`config.mk`:
```
export PLATFORM = ihp-sg13g2
export DESIGN_NAME = adma_desc_queue_flat
export DESIGN_NICKNAME = d
export VERILOG_FILES = /design/src/rtl/adma_desc_queue_if.sv /design/src/rtl/adma_desc_queue.sv /design/src/flat_wrapper.sv
export SDC_FILE = /design/constraint.sdc
export NUM_CORES = 1
export LEC_CHECK = 0
export ABC_AREA = 0
export BUFFER_PORTS_ARGS = -buffer_cell sg13g2_buf_2
export CAP_MARGIN = 30
export CORE_ASPECT_RATIO = 2
export CORE_MARGIN = 20
export CORE_UTILIZATION = 25
export CTS_CLUSTER_SIZE = 4
export DETAILED_ROUTE_END_ITERATION = 6
export HOLD_SLACK_MARGIN = 0.15
export PLACE_DENSITY_LB_ADDON = 0.1
export SETUP_SLACK_MARGIN = 0.2
export SYNTH_ARGS = -nofsm -noshare
export SYNTH_HDL_FRONTEND = slang
export SYNTH_SLANG_ARGS = --single-unit
```
`constraint.sdc`:
```
create_clock -name aclk -period 1.8 [get_ports aclk]
set_input_delay 0.27 -clock aclk [delete_from_list [all_inputs] [get_ports aclk]]
set_output_delay 0.27 -clock aclk [all_outputs]
set_load 0.01 [all_outputs]
```
`src/rtl/adma_desc_queue_if.sv`:
```
// Descriptor push/issue bus between the register map, the descriptor queue and the engine.
// The slave modport is the queue side; the master modport is the register map / engine side.
interface adma_desc_queue_if #(
  parameter int unsigned DMA_LENGTH_W  = 16,
  parameter int unsigned SRC_ADDR_W    = 32,
  parameter int unsigned DST_ADDR_W    = 32,
  parameter int unsigned DMA_XFER_ID_W = 2
);
  logic                     desc_wr_vld_i;
  logic                     desc_wr_rdy_o;
  logic [SRC_ADDR_W-1:0]    desc_src_addr_i;
  logic [DST_ADDR_W-1:0]    desc_dst_addr_i;
  logic [DMA_LENGTH_W-1:0]  desc_xlen_i;
  logic [DMA_LENGTH_W-1:0]  desc_ylen_i;
  logic [DMA_LENGTH_W-1:0]  desc_src_strd_i;
  logic [DMA_LENGTH_W-1:0]  desc_dst_strd_i;

  logic                     desc_rd_vld_o;
  logic                     desc_rd_rdy_i;
  logic [SRC_ADDR_W-1:0]    desc_src_addr_o;
  logic [DST_ADDR_W-1:0]    desc_dst_addr_o;
  logic [DMA_LENGTH_W-1:0]  desc_xlen_o;
  logic [DMA_LENGTH_W-1:0]  desc_ylen_o;
  logic [DMA_LENGTH_W-1:0]  desc_src_strd_o;
  logic [DMA_LENGTH_W-1:0]  desc_dst_strd_o;
  logic [DMA_XFER_ID_W-1:0] desc_rd_id_o;

  modport slave (
    input  desc_wr_vld_i, desc_src_addr_i, desc_dst_addr_i, desc_xlen_i, desc_ylen_i,
           desc_src_strd_i, desc_dst_strd_i, desc_rd_rdy_i,
    output desc_wr_rdy_o, desc_rd_vld_o, desc_src_addr_o, desc_dst_addr_o, desc_xlen_o,
           desc_ylen_o, desc_src_strd_o, desc_dst_strd_o, desc_rd_id_o
  );

  modport master (
    output desc_wr_vld_i, desc_src_addr_i, desc_dst_addr_i, desc_xlen_i, desc_ylen_i,
           desc_src_strd_i, desc_dst_strd_i, desc_rd_rdy_i,
    input  desc_wr_rdy_o, desc_rd_vld_o, desc_src_addr_o, desc_dst_addr_o, desc_xlen_o,
           desc_ylen_o, desc_src_strd_o, desc_dst_strd_o, desc_rd_id_o
  );
endinterface

```
`src/rtl/adma_desc_queue.sv`:
```
// Per-channel DMA descriptor FIFO: accepts pushes, issues one descriptor at a time to the
// engine, tracks the active transfer length, per-slot done flags and sticky IRQ sources.
module adma_desc_queue #(
  parameter  int unsigned DMA_DESC_DEPTH = 4,
  parameter  int unsigned DMA_LENGTH_W   = 16,
  parameter  int unsigned SRC_ADDR_W     = 32,
  parameter  int unsigned DST_ADDR_W     = 32,
  localparam int unsigned DMA_XFER_ID_W  = $clog2(DMA_DESC_DEPTH)
) (
  input  logic                      aclk,
  input  logic                      aresetn,
  input  logic                      chn_en_i,
  input  logic                      irq_msk_com_i,
  input  logic                      irq_msk_qed_i,
  input  logic [1:0]                irq_clr_i,
  adma_desc_queue_if.slave          desc,
  input  logic                      xfer_prog_i,
  input  logic                      xfer_cmpl_i,
  output logic [DMA_XFER_ID_W-1:0]  xfer_id_o,
  output logic [DMA_DESC_DEPTH-1:0] xfer_done_o,
  output logic [DMA_XFER_ID_W-1:0]  active_xfer_id_o,
  output logic [DMA_LENGTH_W-1:0]   active_xfer_len_o,
  output logic                      irq_com_o,
  output logic                      irq_qed_o
);

  localparam int unsigned ID_W  = DMA_XFER_ID_W;
  localparam int unsigned PTR_W = ID_W + 1;

  typedef enum logic {ST_IDLE, ST_ACTIVE} state_t;

  state_t state, state_n;

  logic [PTR_W-1:0] wr_ptr, rd_ptr, cmpl_ptr;
  logic [PTR_W-1:0] cnt;
  logic [ID_W-1:0]  wr_slot, rd_slot;
  logic             push, issue, cmpl_fire, prog_fire;

  logic [SRC_ADDR_W-1:0]   mem_src_addr [DMA_DESC_DEPTH];
  logic [DST_ADDR_W-1:0]   mem_dst_addr [DMA_DESC_DEPTH];
  logic [DMA_LENGTH_W-1:0] mem_xlen     [DMA_DESC_DEPTH];
  logic [DMA_LENGTH_W-1:0] mem_ylen     [DMA_DESC_DEPTH];
  logic [DMA_LENGTH_W-1:0] mem_src_strd [DMA_DESC_DEPTH];
  logic [DMA_LENGTH_W-1:0] mem_dst_strd [DMA_DESC_DEPTH];

  // Occupancy counts until completion, so an issued slot stays reserved while it runs.
  assign cnt     = wr_ptr - cmpl_ptr;
  assign wr_slot = wr_ptr[ID_W-1:0];
  assign rd_slot = rd_ptr[ID_W-1:0];

  assign desc.desc_wr_rdy_o = (cnt != PTR_W'(DMA_DESC_DEPTH));
  assign desc.desc_rd_vld_o = chn_en_i && (state == ST_IDLE) && (rd_ptr != wr_ptr);

  assign push      = desc.desc_wr_vld_i && desc.desc_wr_rdy_o;
  assign issue     = desc.desc_rd_vld_o && desc.desc_rd_rdy_i;
  assign cmpl_fire = (state == ST_ACTIVE) && xfer_cmpl_i;
  assign prog_fire = (state == ST_ACTIVE) && xfer_prog_i && !xfer_cmpl_i;

  assign desc.desc_src_addr_o = mem_src_addr[rd_slot];
  assign desc.desc_dst_addr_o = mem_dst_addr[rd_slot];
  assign desc.desc_xlen_o     = mem_xlen[rd_slot];
  assign desc.desc_ylen_o     = mem_ylen[rd_slot];
  assign desc.desc_src_strd_o = mem_src_strd[rd_slot];
  assign desc.desc_dst_strd_o = mem_dst_strd[rd_slot];
  assign desc.desc_rd_id_o    = rd_slot;

  // State register
  always_ff @(posedge aclk) begin
    if (!aresetn) state <= ST_IDLE;
    else          state <= state_n;
  end

  // Next-state: at most one transfer in flight
  always_comb begin
    state_n = state;
    case (state)
      ST_IDLE:   if (issue)       state_n = ST_ACTIVE;
      ST_ACTIVE: if (xfer_cmpl_i) state_n = ST_IDLE;
      default:                    state_n = ST_IDLE;
    endcase
  end

  // Descriptor storage
  always_ff @(posedge aclk) begin
    if (!aresetn) begin
      for (int i = 0; i < int'(DMA_DESC_DEPTH); i++) begin
        mem_src_addr[i] <= '0;
        mem_dst_addr[i] <= '0;
        mem_xlen[i]     <= '0;
        mem_ylen[i]     <= '0;
        mem_src_strd[i] <= '0;
        mem_dst_strd[i] <= '0;
      end
    end else if (push) begin
      mem_src_addr[wr_slot] <= desc.desc_src_addr_i;
      mem_dst_addr[wr_slot] <= desc.desc_dst_addr_i;
      mem_xlen[wr_slot]     <= desc.desc_xlen_i;
      mem_ylen[wr_slot]     <= desc.desc_ylen_i;
      mem_src_strd[wr_slot] <= desc.desc_src_strd_i;
      mem_dst_strd[wr_slot] <= desc.desc_dst_strd_i;
    end
  end

  // Pointers, transfer tracking and done flags
  always_ff @(posedge aclk) begin
    if (!aresetn) begin
      wr_ptr            <= '0;
      rd_ptr            <= '0;
      cmpl_ptr          <= '0;
      xfer_id_o         <= '0;
      xfer_done_o       <= '0;
      active_xfer_id_o  <= '0;
      active_xfer_len_o <= '0;
    end else begin
      if (push) begin
        wr_ptr               <= wr_ptr + PTR_W'(1);
        xfer_id_o            <= wr_slot;
        xfer_done_o[wr_slot] <= 1'b0;
      end
      if (issue) begin
        rd_ptr            <= rd_ptr + PTR_W'(1);
        active_xfer_id_o  <= rd_slot;
        active_xfer_len_o <= desc.desc_xlen_o;
      end
      // A pushed slot is never the active one, so these done-bit writes never collide.
      if (cmpl_fire) begin
        cmpl_ptr                      <= cmpl_ptr + PTR_W'(1);
        xfer_done_o[active_xfer_id_o] <= 1'b1;
        active_xfer_len_o             <= '0;
      end else if (prog_fire && (active_xfer_len_o != '0)) begin
        active_xfer_len_o <= active_xfer_len_o - DMA_LENGTH_W'(1);
      end
    end
  end

  // Sticky IRQ sources: set beats clear
  always_ff @(posedge aclk) begin
    if (!aresetn) begin
      irq_com_o <= 1'b0;
      irq_qed_o <= 1'b0;
    end else begin
      if (cmpl_fire && irq_msk_com_i) irq_com_o <= 1'b1;
      else if (irq_clr_i[0])          irq_com_o <= 1'b0;
      if (push && irq_msk_qed_i)      irq_qed_o <= 1'b1;
      else if (irq_clr_i[1])          irq_qed_o <= 1'b0;
    end
  end

endmodule

```
`src/flat_wrapper.sv`:
```
// flat-port wrapper written by rule: the top's interface ports become plain ports
module adma_desc_queue_flat 
#(
  parameter  int unsigned DMA_DESC_DEPTH = 4,
  parameter  int unsigned DMA_LENGTH_W   = 16,
  parameter  int unsigned SRC_ADDR_W     = 32,
  parameter  int unsigned DST_ADDR_W     = 32,
  localparam int unsigned DMA_XFER_ID_W  = $clog2(DMA_DESC_DEPTH)
)
  (aclk, aresetn, chn_en_i, irq_msk_com_i, irq_msk_qed_i, irq_clr_i, xfer_prog_i, xfer_cmpl_i, xfer_id_o, xfer_done_o, active_xfer_id_o, active_xfer_len_o, irq_com_o, irq_qed_o, desc_desc_wr_vld_i, desc_desc_src_addr_i, desc_desc_dst_addr_i, desc_desc_xlen_i, desc_desc_ylen_i, desc_desc_src_strd_i, desc_desc_dst_strd_i, desc_desc_rd_rdy_i, desc_desc_wr_rdy_o, desc_desc_rd_vld_o, desc_desc_src_addr_o, desc_desc_dst_addr_o, desc_desc_xlen_o, desc_desc_ylen_o, desc_desc_src_strd_o, desc_desc_dst_strd_o, desc_desc_rd_id_o);
  adma_desc_queue_if #(.DMA_LENGTH_W(DMA_LENGTH_W), .SRC_ADDR_W(SRC_ADDR_W), .DST_ADDR_W(DST_ADDR_W), .DMA_XFER_ID_W((2))) desc_i ();
  input  logic aclk;
  input  logic aresetn;
  input  logic chn_en_i;
  input  logic irq_msk_com_i;
  input  logic irq_msk_qed_i;
  input  logic [1:0] irq_clr_i;
  input  logic xfer_prog_i;
  input  logic xfer_cmpl_i;
  output logic [DMA_XFER_ID_W-1:0] xfer_id_o;
  output logic [DMA_DESC_DEPTH-1:0] xfer_done_o;
  output logic [DMA_XFER_ID_W-1:0] active_xfer_id_o;
  output logic [DMA_LENGTH_W-1:0] active_xfer_len_o;
  output logic irq_com_o;
  output logic irq_qed_o;
  input wire logic [$bits(desc_i.desc_wr_vld_i)-1:0] desc_desc_wr_vld_i;
  input wire logic [$bits(desc_i.desc_src_addr_i)-1:0] desc_desc_src_addr_i;
  input wire logic [$bits(desc_i.desc_dst_addr_i)-1:0] desc_desc_dst_addr_i;
  input wire logic [$bits(desc_i.desc_xlen_i)-1:0] desc_desc_xlen_i;
  input wire logic [$bits(desc_i.desc_ylen_i)-1:0] desc_desc_ylen_i;
  input wire logic [$bits(desc_i.desc_src_strd_i)-1:0] desc_desc_src_strd_i;
  input wire logic [$bits(desc_i.desc_dst_strd_i)-1:0] desc_desc_dst_strd_i;
  input wire logic [$bits(desc_i.desc_rd_rdy_i)-1:0] desc_desc_rd_rdy_i;
  output wire logic [$bits(desc_i.desc_wr_rdy_o)-1:0] desc_desc_wr_rdy_o;
  output wire logic [$bits(desc_i.desc_rd_vld_o)-1:0] desc_desc_rd_vld_o;
  output wire logic [$bits(desc_i.desc_src_addr_o)-1:0] desc_desc_src_addr_o;
  output wire logic [$bits(desc_i.desc_dst_addr_o)-1:0] desc_desc_dst_addr_o;
  output wire logic [$bits(desc_i.desc_xlen_o)-1:0] desc_desc_xlen_o;
  output wire logic [$bits(desc_i.desc_ylen_o)-1:0] desc_desc_ylen_o;
  output wire logic [$bits(desc_i.desc_src_strd_o)-1:0] desc_desc_src_strd_o;
  output wire logic [$bits(desc_i.desc_dst_strd_o)-1:0] desc_desc_dst_strd_o;
  output wire logic [$bits(desc_i.desc_rd_id_o)-1:0] desc_desc_rd_id_o;
  assign desc_i.desc_wr_vld_i = desc_desc_wr_vld_i;
  assign desc_i.desc_src_addr_i = desc_desc_src_addr_i;
  assign desc_i.desc_dst_addr_i = desc_desc_dst_addr_i;
  assign desc_i.desc_xlen_i = desc_desc_xlen_i;
  assign desc_i.desc_ylen_i = desc_desc_ylen_i;
  assign desc_i.desc_src_strd_i = desc_desc_src_strd_i;
  assign desc_i.desc_dst_strd_i = desc_desc_dst_strd_i;
  assign desc_i.desc_rd_rdy_i = desc_desc_rd_rdy_i;
  assign desc_desc_wr_rdy_o = desc_i.desc_wr_rdy_o;
  assign desc_desc_rd_vld_o = desc_i.desc_rd_vld_o;
  assign desc_desc_src_addr_o = desc_i.desc_src_addr_o;
  assign desc_desc_dst_addr_o = desc_i.desc_dst_addr_o;
  assign desc_desc_xlen_o = desc_i.desc_xlen_o;
  assign desc_desc_ylen_o = desc_i.desc_ylen_o;
  assign desc_desc_src_strd_o = desc_i.desc_src_strd_o;
  assign desc_desc_dst_strd_o = desc_i.desc_dst_strd_o;
  assign desc_desc_rd_id_o = desc_i.desc_rd_id_o;
  adma_desc_queue #(.DMA_DESC_DEPTH(DMA_DESC_DEPTH), .DMA_LENGTH_W(DMA_LENGTH_W), .SRC_ADDR_W(SRC_ADDR_W), .DST_ADDR_W(DST_ADDR_W)) u_core (.aclk(aclk), .aresetn(aresetn), .chn_en_i(chn_en_i), .irq_msk_com_i(irq_msk_com_i), .irq_msk_qed_i(irq_msk_qed_i), .irq_clr_i(irq_clr_i), .desc(desc_i), .xfer_prog_i(xfer_prog_i), .xfer_cmpl_i(xfer_cmpl_i), .xfer_id_o(xfer_id_o), .xfer_done_o(xfer_done_o), .active_xfer_id_o(active_xfer_id_o), .active_xfer_len_o(active_xfer_len_o), .irq_com_o(irq_com_o), .irq_qed_o(irq_qed_o));
endmodule
```
; Word-level counts from Yosys, hierarchy flattened
; Memory sizes are Yosys's and may differ from the RTL's. A register that Yosys moved wholly into a read port is not among the register bits.
; Index checks and enable logic that the tools add are counted.
[word_totals]
out_inout_bits = 158
wordCells = 106
n_memories = 6
mem_bits_rw = 512
register_bits = 36
[mem_list]
columns = name, depth, word_bits, rd, rd_ports_with_merged_regs, write_ports, line_no
row1 = u_core.mem_dst_addr, 4, 32, 1, 1, 4, adma_desc_queue.sv:40  ; logic [DST_ADDR_W-1:0] mem_dst_addr [DMA_DESC_DEPTH];
row2 = u_core.mem_src_addr, 4, 32, 1, 1, 4, adma_desc_queue.sv:39  ; logic [SRC_ADDR_W-1:0] mem_src_addr [DMA_DESC_DEPTH];
row3 = u_core.mem_dst_strd, 4, 16, 1, 1, 4, adma_desc_queue.sv:44  ; logic [DMA_LENGTH_W-1:0] mem_dst_strd [DMA_DESC_DEPTH];
row4 = u_core.mem_src_strd, 4, 16, 1, 1, 4, adma_desc_queue.sv:43  ; logic [DMA_LENGTH_W-1:0] mem_src_strd [DMA_DESC_DEPTH];
row5 = u_core.mem_xlen, 4, 16, 1, 1, 4, adma_desc_queue.sv:41  ; logic [DMA_LENGTH_W-1:0] mem_xlen [DMA_DESC_DEPTH];
row6 = u_core.mem_ylen, 4, 16, 1, 1, 4, adma_desc_queue.sv:42  ; logic [DMA_LENGTH_W-1:0] mem_ylen [DMA_DESC_DEPTH];
[classes]
n_eq_ne = 2
add_sub_neg = 5
n_reduce_logical = 24
mux = 50
magnitude_cmp = 4
bitwise = 5
[op_table]
columns = operator, n
row1 = $mux 16, 6
row2 = $mux 32, 2
row3 = $reduce_or 16->1, 4
row4 = $reduce_or 32->1, 2
row5 = $mux 2, 18
row6 = $mux 1, 18
row7 = $reduce_bool 16->1, 1
row8 = $sub 16x1->16 const B, 1
row9 = $logic_and 1x1->1, 12
row10 = $mux 4, 3
row11 = $add 3x1->3 const B, 3
row12 = $lt 2x3->1 const B, 2
row13 = $reduce_bool 2->1, 3
row14 = $and 4x4->4, 1
row15 = $demux 1 s2, 2
row16 = $ge 2x1->1 const B, 2
row17 = $not 4->4, 1
row18 = $or 4x4->4, 1
row19 = $ne 3x3->1, 1
row20 = $ne 3x3->1 const B, 1
row21 = $sub 3x3->3, 1
row22 = $not 1->1, 2
row23 = $pmux 1 s2, 1
row24 = $reduce_or 2->1, 1
row25 = $logic_not 1->1, 1

; Depth between registers and ports, before layout
; Gate-level depths: netlist of run 1.
[logic_depth]
ltp_word = 10
mapped_depth = 12
mapped_depth_nobuf = 6

; Worst setup path before layout of run 1
; No wires, ideal clock.
[synth_path]
path_type = reg-to-output
start = reg (tool-made name)
end = out desc_desc_dst_addr_o[22]
arrival_ps = 1120
path_buffers = 3
path_stages_with_launch = 5
slack_ps = 410
path_cell_list = dfrbpq_1 buf_2 buf_2 buf_1 mux4_1
[synth_rtl]
columns = item, line_no
row1 = "end, declared", flat_wrapper.sv:37  ; output wire logic [$bits(desc_i.desc_dst_addr_o)-1:0] desc_desc_dst_addr_o;

==> results of run 1 <==
[timing repair]
item	in CTS	in global routing
endpoints found under the setup margin	222	296
hold buffers	136	0
setup buffers	29	14
gates resized for setup	107	60
pin swaps	3	3
hold endpoints to repair	526	0
[layout make-up]
type                       instances  area, um^2
fill                           12300      125000
clock buffer                     197        8940
timing repair buffer             929       10300
inverter                         157         855
multi-input combinational       1537       17900
sequential                       550       27000
clock inverter                     1        7.26
tie                              550        3990
[kinds of logic (layout without fill, tap and decap cells)]
group	count (synthesis)	in the layout
simple gates	833	833
mux	128	128
buf+inv	444	1284
other cells	1	550
xor+xnor	15	15
flops	550	550
compound gates	561	561
[worst max path at each step]
stage / to / start / slack (ns) / cells past startpoint
floorplan: desc_desc_dst_addr_o[22] / register / 0.41 / 4
global placement: u_core.mem_src_addr[3][11]$_DFFE_PP_ / u_core.wr_ptr[1]$_SDFFE_PN0P_ / 0.15 / 7
detailed placement: u_core.mem_src_strd[3][8]$_DFFE_PP_ / u_core.wr_ptr[1]$_SDFFE_PN0P_ / 0.09 / 8
CTS: desc_desc_dst_strd_o[12] / register / -0.06 / 5
global route: desc_desc_src_addr_o[0] / register / -0.10 / 5
finish: desc_desc_xlen_o[14] / register / 0.12 / 7
[per-stage QoR]
step | setup TNS [ns] | std cells | util | hold WS (ns) | total power, uW
final | 0 | 3921 | 0.356 | 0.277 | 41900
after global routing | -6.70 | 3921 | 0.356 | 0.215 | 43100
after CTS | -1.62 | 3907 | 0.354 | 0.210 | 42100
after detailed placement | 0 | 3544 | 0.291 | 0.275 | 20000
after global placement | 0 | 3542 | 0.291 | 0.275 | 20000
after floorplan | 0 | 3081 | - | 0.266 | 19100
[routing by layer]
metal   global-route usage  up-vias  routed length [um]
Metal5                   0        -                   1
Metal4            0.000142        2                1580
Metal3               0.111      256               55700
Metal2               0.201    10700               80700
Metal1                   -    12000                   -
[worst min-delay path, delay by kind of cell (launching register included)]
kind | cells | cell delay, ns
DFF | 1 | 0.17
and+or+nand+nor | 2 | 0.07
[flip-flops by register name (all words and copies together), names as in the netlist, named ones only]
| register | flops |
|---|---|
| u_core.mem_dst_addr | 128 |
| u_core.mem_src_addr | 128 |
| u_core.mem_dst_strd | 64 |
| u_core.mem_src_strd | 64 |
| u_core.mem_xlen | 64 |
| u_core.mem_ylen | 64 |
| u_core.active_xfer_len_o | 16 |
| u_core.xfer_done_o | 4 |
| u_core.cmpl_ptr | 3 |
| u_core.rd_ptr | 3 |
| u_core.wr_ptr | 3 |
| u_core.active_xfer_id_o | 2 |
| u_core.xfer_id_o | 2 |
| u_core.irq_com_o | 1 |
| u_core.irq_qed_o | 1 |
| u_core.state | 1 |
[where the power goes]
part | switching (uW) | internal, uW
logic | 1570 | 1470
registers | 159 | 17100
clock network | 5740 | 15900
total | 7470 | 34400
[cell usage after synthesis, drive strengths merged]
cell type,count
a221oi,2
nand3b,3
tiehi,1
a21o,1
o21ai,265
a22oi,161
nor4,7
or2,20
a21oi,132
and4,1
nand2b,2
nand3,377
and3,2
dfrbpq,550
or3,2
buf,287
nor3,7
xor2,7
or4,2
xnor2,8
nand4,109
inv,157
nor2b,3
mux4,128
nor2,30
nand2,259
and2,9
[layout by cell type (no fill, tap or decap), types with 4 or more instances in the layout]
master         count
a21oi_2            7
nor4_1             4
xnor2_1            8
dlygate4sd3_1    136
and2_1             8
inv_1            157
tiehi            550
nand2_1          259
nor2_1            29
a21oi_1          125
nand3_1          377
or2_1             20
mux4_1           128
o21ai_1          265
buf_8             44
buf_16           213
buf_2            390
a22oi_1          161
dfrbpq_2           4
buf_1            297
nor3_1             6
nand4_1          109
dfrbpq_1         546
xor2_1             7
buf_4             46
==> impl_metrics.ini, run 1 <==
[sta]
drv_fanout = 1
slew-limit-headroom = 0.853
rsz0062_at_grt = true
min_period_over_period = 0.933
drv_slew = 0
clock.fmax_mhz = 595
final-setup-viol-count = 0
worst_pin_slew_ns = 0.368
fin_worst_skew_ns = 0.0121
worst_slack_ns = 0.120
period_minus_slack_ns = 1.68
finalHoldViolCount = 0

[status]
violations = fanout limit
status = finished, violations left

[setup_path]
crit_required_ns = 1.53
cp_num_buf_inv = 6
reg2reg_slack_ns = 0.31
slowest_delay_ns = 0.24
cp_max_fo = 5
path_cells = buf_16 > buf_1 > buf_8 > buf_16 > buf_8 > mux4_1 > buf_8
cp_common_cell = buf_8
crit_slowest_cell = dfrbpq_2
critPathCaptureType = primary output
r2r_start = u_core.cmpl_ptr[1]$_SDFFE_PN0P_
path_class = reg -> out
r2r_cells = 9
arrival_ns = 1.41
r2r-end = u_core.mem_dst_addr[2][27]$_SDFFCE_PN0P_
path_delay_family = buffers and inverters
startpoint_type = register

[floorplan]
die_w_um = 353
start_util = 0.253
coreArea_um2 = 194000
fp-row-count = 164
fp.dieH_um = 666
ios = 297
dieArea_um2 = 235000
n_tap_cell = 0

[hold_path]
hold_class = reg -> reg
hp-start = u_core.xfer_done_o[1]$_SDFF_PN0_
holdPathEnd = u_core.xfer_done_o[1]$_SDFF_PN0_
whs_path_depth = 2

[clock_network]
path_clk_slew_ns = 0.02
clk_root_buffer_cell = buf_16
cts_buffer_depth = 4
clkLatencyLatePin_ns = 0.42
cts_buffers = 187
htreeDepth = 5
cts_num_sinks = 550
cts_tree = built

[detailed_routing]
ant_nets = 0
firstDrtPassIters = 5
wl_per_cell_um = 35.2
drt_iter0_drc = 887
routed-via-count = 23000
via_per_inst = 5.86
drc = 0
drt_wl_total_um = 138000

[run]
drv_cap = 0

[global_routing]
antenna_found_initial = 0
grt_pass1_vias = 24000
grt_overflow = 0
grt_usage = 0.0758
grt_pass1_wl_um = 200000
grt_start_max_net_pins = 17

[placement]
hpwl_um = 107000
dpl_worst_slack_ns = 0.0948
routabilityCongestion = 0.531
placed_cell_area_um2 = 56300
port_buffers = 296

[yosys]
synthesis.instances = 2532
yosysSeqAreaShare = 0.550
synth.top_cell.area_share = 0.550
synthXorXnorAreaFrac = 0.00444
synthMuxAreaShare = 0.0995
synth_compound_area_frac = 0.111
synth_simple_gate_area_frac = 0.150
syn-cell-area_um2 = 49000
yosysWarningCount = 1
synthDistinctLibCells = 36
synth_comb_area_leader = simple AND/OR/NAND/NOR gates
synth_seq_cells = 550
synth_area_leaders = dfrbpq_1 (55%), mux4_1 (10%), nand3_1 (7.0%), o21ai_1 (4.9%), nand2_1 (3.8%)
post-synth-top-area-cell = dfrbpq_1
avgSynthCellArea_um2 = 19.4

[layout]
final_area_um2 = 68900
area_growth_pct = 40.7
insertedDiodeCount = 0
fin_nets = 4051
drive_gt1_frac = 0.182

[pwr]
peakVddDrop_mv = 17.1
p_per_area_nw_per_um2 = 608
p_leak_uw = 8.28
Note: power is estimated with default switching activity, not from simulation.
==> run 2: changes to the inputs <==
- CORE_ASPECT_RATIO: 2 -> 0.5
- clock period: 1.8 -> 2 ns (I/O delays scaled with it)
==> run 2 against run 1 <==
The flow still finishes with violations (fanout limit). Routed wire length fell by 7.2%. Clock skew rose by 0.0061 ns. Register-to-register slack improved by 0.07 ns. Sequential share of layout area rose by 0.76 points. Critical path type unchanged. Highest routed layer is now Metal4.
==> impl_metrics.ini, run 2 (synthesized netlist as in run 1, its figures left out) <==
[status]
status = finished, violations left
violations = fanout limit

[layout]
layout.cells.non_filler = 3859
largestRegisters = u_core.mem_dst_addr (128), u_core.mem_src_addr (128)
final_common_cell = tiehi
fin_nets = 3989
final_cell_mix = tiehi (550), dfrbpq_1 (548), nand3_1 (377)
drive_gt1_frac = 0.166
insertedDiodeCount = 0
area_growth_pct = 38.0

[floorplan]
dieArea_um2 = 235000
start_util = 0.253
n_tap_cell = 0
fp-row-count = 82
fp.dieH_um = 353
die_w_um = 666
ios = 297
coreArea_um2 = 194000

[placement]
routabilityCongestion = 0.471
dp.cells = 3517
hpwl_um = 96800
port_buffers = 296

[setup_path]
startpoint_type = register
r2r-end = u_core.mem_ylen[0][6]$_SDFFCE_PN0P_
crit_required_ns = 1.70
reg2reg_slack_ns = 0.38
r2r_start = u_core.wr_ptr[1]$_SDFFE_PN0P_
cp_max_fo = 8
r2r_cells = 9
arrival_ns = 1.37
path_class = reg -> out
critPathCaptureType = primary output

[hold_path]
holdPathEnd = u_core.active_xfer_id_o[1]$_SDFFE_PN0P_
hp-start = desc_desc_rd_rdy_i
whs_path_depth = 4
hold_class = in -> reg

[clock_network]
cts_num_sinks = 550
path_clk_slew_ns = 0.02
cts_buffer_depth = 4
cts_tree = built
clk_root_buffer_cell = buf_16
clkLatencyLatePin_ns = 0.42
cts_buffers = 187
htreeDepth = 5

[detailed_routing]
via_per_inst = 5.73
firstDrtPassIters = 5
routed-via-count = 22100
ant_nets = 0
drt_iter0_drc = 793
wl_per_cell_um = 33.2
drt_wl_total_um = 128000
drc = 0

[sta]
period_minus_slack_ns = 1.67
clock.fmax_mhz = 598
min_period_over_period = 0.836
fin_worst_skew_ns = 0.0182
slew-limit-headroom = 0.862
finalHoldViolCount = 0
fin_setup_tns_ns = 0
final-setup-viol-count = 0
worst_pin_slew_ns = 0.346
drv_slew = 0
rsz0062_at_grt = true
drv_fanout = 1

[global_routing]
grt.metal3_usage = 0.115
busiest_layer = Metal2
grt_pass1_vias = 24100
grt_pass1_wl_um = 190000
grtUsagemetal2 = 0.167
grt_overflow = 0
grt_start_max_net_pins = 17
grtUsagemetal4 = 0
grt_usage = 0.0696
antenna_found_initial = 0

[pwr]
p_per_area_nw_per_um2 = 554
p_leak_uw = 8.37
peakVddDrop_mv = 8.31
p_total_uw = 37500

[run]
drv_cap = 0
run 2: cell count changes in the layout (fill, tap and decap cells not counted), moves of 2 or more:
| cell | previous run | this run |
|---|---|---|
| dlygate4sd3_1 | 136 | 133 |
| buf_4 | 46 | 31 |
| buf_16 | 213 | 200 |
| buf_2 | 390 | 360 |
| dfrbpq_2 | 4 | 2 |
| dfrbpq_1 | 546 | 548 |
| buf_8 | 44 | 33 |
| buf_1 | 297 | 307 |
run 2: layout make-up:
cell class                      instances  area, um^2
Tie cell                              550        3990
Inverter                              157         855
Timing Repair Buffer                  867        9030
Clock buffer                          197        8940
Sequential cell                       550       26900
Fill cell                           12300      126000
Clock inverter                          1        7.26
Multi-Input combinational cell       1537       17900
run 2: worst max-delay path, cell delays in order, from the launching register on:
cell,delay [ns]
dfrbpq_2,0.24
buf_16,0.12
buf_4,0.17
mux4_1,0.31
buf_2,0.11
run 2: metrics by stage:
| step | hold WS [ns] | setup WS (ns) | util | area (um^2) |
|---|---|---|---|---|
| floorplan | 0.266 | 0.580 | - | 53000 |
| global placement | 0.274 | 0.275 | 0.288 | 55900 |
| detailed placement | 0.280 | 0.262 | 0.288 | 55900 |
| CTS | 0.172 | 0.141 | 0.348 | 67400 |
| global route | 0.173 | 0.186 | 0.349 | 67600 |
| finish | 0.229 | 0.329 | 0.349 | 67600 |
run 2: how the worst max path moves through the flow:
stage	from	endpoint	slack, ns	cells after the start
after CTS	register	desc_desc_src_strd_o[11]	0.14	5
after floorplan	register	desc_desc_dst_addr_o[22]	0.58	4
after detailed placement	u_core.wr_ptr[1]$_SDFFE_PN0P_	u_core.mem_src_addr[3][20]$_DFFE_PP_	0.26	7
final	register	desc_desc_ylen_o[2]	0.33	4
after global routing	register	desc_desc_xlen_o[2]	0.19	5
after global placement	u_core.wr_ptr[1]$_SDFFE_PN0P_	u_core.mem_src_addr[3][20]$_DFFE_PP_	0.28	8
run 2: per-layer routing:
metal | vias up | routed length (um)
Metal1 | 11800 | -
Metal2 | 10200 | 70100
Metal3 | 120 | 57200
Metal4 | 0 | 641
Metal5 | - | 0
run 2: what timing repair did:
action	4_1_cts	5_1_grt
hold endpoints to repair	516	0
hold buffers	133	0
setup endpoints to repair	128	107
pin swaps	0	1
resized for setup	58	30
setup buffers	7	4
run 2: report_power, final:
group	internal, uW	switching (uW)
clock network	14300	5140
logic	1190	1350
registers	15400	134
total	30900	6620
==> run 3: changes to the inputs <==
- ABC_AREA: 0 -> 1
- clock period: 2 -> 1.7 ns (I/O delays scaled with it)
==> run 3 against run 2 <==
The run ends with fanout limit, setup timing unresolved. Final cell count is 11% higher. Count of clock-buffer cells in the layout grew 3. Global-route usage rose by 0.26 points. Flip-flop and latch count stayed put. Hold slack worse by 0.0039 ns. Routed wire length decreased by 1.0%. Via count grew 4.9%. Critical endpoint is now u_core.active_xfer_len_o[2]$_SDFFE_PP0P_. Highest routed layer unchanged.
==> impl_metrics.ini, run 3 <==
[yosys]
post-synth-top-count-cell = nand2_1
synth_area_leaders = dfrbpq_1 (59%), nand2_1 (15%), o21ai_1 (10%), a21oi_1 (5.6%), a22oi_1 (3.2%)
synth_ff_type = dfrbpq_1
yosysWarningCount = 1
yosysSeqAreaShare = 0.591
post-synth-top-area-cell = dfrbpq_1
synth.top_cell.area_share = 0.591
synthTopCellsByCount = nand2_1 (940), dfrbpq_1 (550), o21ai_1 (527)
avgSynthCellArea_um2 = 16.3
synth_seq_cells = 550
synthDistinctLibCells = 25
syn-cell-area_um2 = 45600
synthesis.instances = 2796

[floorplan]
start_util = 0.253
fp.dieH_um = 342
coreArea_um2 = 180000
ios = 297
die_w_um = 644
n_tap_cell = 0
dieArea_um2 = 220000
fp-row-count = 79

[clock_network]
cts_buffers = 187
clk_root_buffer_cell = buf_16
cts_tree = built
htreeDepth = 5
clkLatencyLatePin_ns = 0.42
cts_num_sinks = 550
path_clk_slew_ns = 0.02
cts_buffer_depth = 4

[detailed_routing]
via_per_inst = 5.39
drt_wl_total_um = 127000
wl_metal3_um = 53200
wl_per_cell_um = 29.5
dr_wl_metal4_um = 1690
drc = 0
ant_nets = 0
drt_iter0_drc = 870
firstDrtPassIters = 5
routed-via-count = 23200
metal2Wirelength_um = 71700

[global_routing]
grt_pass1_vias = 24400
grt_start_max_net_pins = 17
grt_pass1_wl_um = 185000
antenna_found_initial = 0
grt_overflow = 0
grt_usage = 0.0722

[pwr]
p_leak_uw = 7.29
clockPowerShare = 0.515
p_comb_frac = 0.073
peakVddDrop_mv = 25.6
intPower_uw = 36500
p_sw_frac = 0.175
p_seq_frac = 0.412
switchingPower_uw = 7730
p_per_area_nw_per_um2 = 596

[setup_path]
cp_max_fo = 2
path_class = reg -> reg
path_delay_family = buffers and inverters
startpoint_type = register
arrival_ns = 2.07
critPathCaptureType = register
cp_common_cell = buf_2
slowest_delay_ns = 0.18
crit_required_ns = 1.99
crit_slowest_cell = dfrbpq_2
reg2reg_slack_ns = -0.09
path_cells = nor2_2 > buf_1 > buf_2 > buf_2 > buf_2 > buf_2 > buf_2 > buf_1 > buf_1 > buf_1 > buf_1 > buf_2 > buf_2 > buf_2 > buf_2 > buf_1 > buf_2 > buf_1 > xnor2_1 > o21ai_1 > a21oi_2
cp_num_buf_inv = 17
r2r_start = u_core.active_xfer_len_o[1]$_SDFFE_PP0P_
r2r_cells = 21
r2r-end = u_core.active_xfer_len_o[2]$_SDFFE_PP0P_

[sta]
min_period_over_period = 1.05
drv_slew = 0
clock.fmax_mhz = 560
worst_slack_ns = -0.0850
worst_pin_slew_ns = 0.244
slew-limit-headroom = 0.903
fin_worst_skew_ns = 0.0171
period_minus_slack_ns = 1.79
final-setup-viol-count = 12
rsz0062_at_grt = true
drv_fanout = 1
finalHoldViolCount = 0

[layout]
fin_nets = 4427
drive_gt1_frac = 0.290
final_cell_mix = nand2_1 (772), tiehi (550), dfrbpq_1 (543)
insertedDiodeCount = 0
area_growth_pct = 62.8
largestRegisters = u_core.mem_dst_addr (128), u_core.mem_src_addr (128)
final_area_um2 = 74200
final_common_cell = nand2_1

[hold_path]
hp-start = desc_desc_dst_strd_i[11]
hold_class = in -> reg
whs_path_depth = 4
holdPathEnd = u_core.mem_dst_strd[2][11]$_SDFFCE_PN0P_

[placement]
dpl_worst_slack_ns = 0.00548
port_buffers = 296
placed_cell_area_um2 = 54500
hpwl_um = 92700
routabilityCongestion = 0.465

[status]
status = finished, violations left
violations = fanout limit, setup timing

[run]
drv_cap = 0
==> run 3: changes by cell type after synthesis, moves of 12 or more <==
cell / delta
mux4_1: -128
inv_1: -122
buf_1: +64
a21oi_1: +155
nand4_1: -109
nand3_1: -368
or2_1: -20
o21ai_1: +262
buf_2: -32
nand2_1: +681
nand2_2: +12
buf_4: -46
buf_8: -38
a22oi_1: -27
==> run 3: cell type report <==
type	instances	area, um^2
clock buffers	200	8960
clock inverters	1	7.26
fillers	11100	106000
inverters	36	240
multi-input cells	1975	18000
flip-flops and latches	550	27000
tie cells	550	3990
repair buffers	988	16100
==> run 3: cells by family after synthesis <==
| group | after synthesis | share of synthesized area |
|---|---|---|
| DFF | 550 | 0.591 |
| AOI/OAI and AO/OA | 951 | 0.195 |
| xor gates and xnor gates | 9 | 0.00286 |
| other | 1 | 0.000159 |
| buffers and inverters | 270 | 0.0463 |
| and+or+nand+nor | 1015 | 0.164 |
==> run 3: worst max path at each step <==
stage	start	to	slack [ns]	cells past startpoint
2_1_floorplan	u_core.active_xfer_len_o[0]$_SDFFE_PP0P_	u_core.active_xfer_len_o[4]$_SDFFE_PP0P_	-0.08	19
3_3_place_gp	u_core.active_xfer_len_o[0]$_SDFFE_PP0P_	u_core.active_xfer_len_o[9]$_SDFFE_PP0P_	0.04	14
3_5_place_dp	u_core.active_xfer_len_o[0]$_SDFFE_PP0P_	u_core.active_xfer_len_o[3]$_SDFFE_PP0P_	0.005	14
4_1_cts	register	desc_desc_ylen_o[11]	-0.04	7
5_1_grt	u_core.active_xfer_len_o[1]$_SDFFE_PP0P_	u_core.active_xfer_len_o[3]$_SDFFE_PP0P_	-0.22	14
6_report	u_core.active_xfer_len_o[1]$_SDFFE_PP0P_	u_core.active_xfer_len_o[2]$_SDFFE_PP0P_	-0.09	21
==> run 3: power groups by stage <==
stage / combinational [uW] / sequential [uW] / clock, uW
final: 3210 / 18200 / 22800
after global routing: 3520 / 18300 / 23700
after CTS: 2560 / 18200 / 23100
after detailed placement: 2080 / 18300 / 0
after global placement: 2080 / 18300 / 0
after floorplan: 1020 / 18300 / 0
==> run 3: layer usage <==
| layer | share of wire | up-vias | track usage |
|---|---|---|---|
| Metal5 | 0 | - | 0 |
| Metal3 | 0.42 | 207 | 0.116 |
| Metal4 | 0.013 | 0 | 0 |
| Metal1 | - | 12400 | - |
| Metal2 | 0.57 | 10600 | 0.179 |
==> run 3: repair_timing <==
| item | 4_1_cts | 5_1_grt |
|---|---|---|
| pin swaps | 90 | 162 |
| setup buffers | 62 | 73 |
| resized for setup | 375 | 643 |
| hold endpoints to repair | 525 | 0 |
| endpoints found under the setup margin | 480 | 646 |
| hold buffers | 138 | 0 |
==> run 3: metrics by stage <==
step                hold slack [ns]  setup TNS, ns  utilization  total power [uW]  std cells
finish                        0.225         -0.422        0.412             44200       4300
global route                  0.189          -5.23        0.412             45500       4300
CTS                           0.160         -0.559        0.379             43800       4227
detailed placement            0.281              0        0.302             20400       3826
global placement              0.278              0        0.302             20400       3825
floorplan                     0.268         -0.795            -             19300       3345
==> run 3: worst min-delay path, delay by kind of cell <==
kind	cells	cell delay, ns
buf+inv	2	0.23
compound gates	1	0.08
simple gates	1	0.03
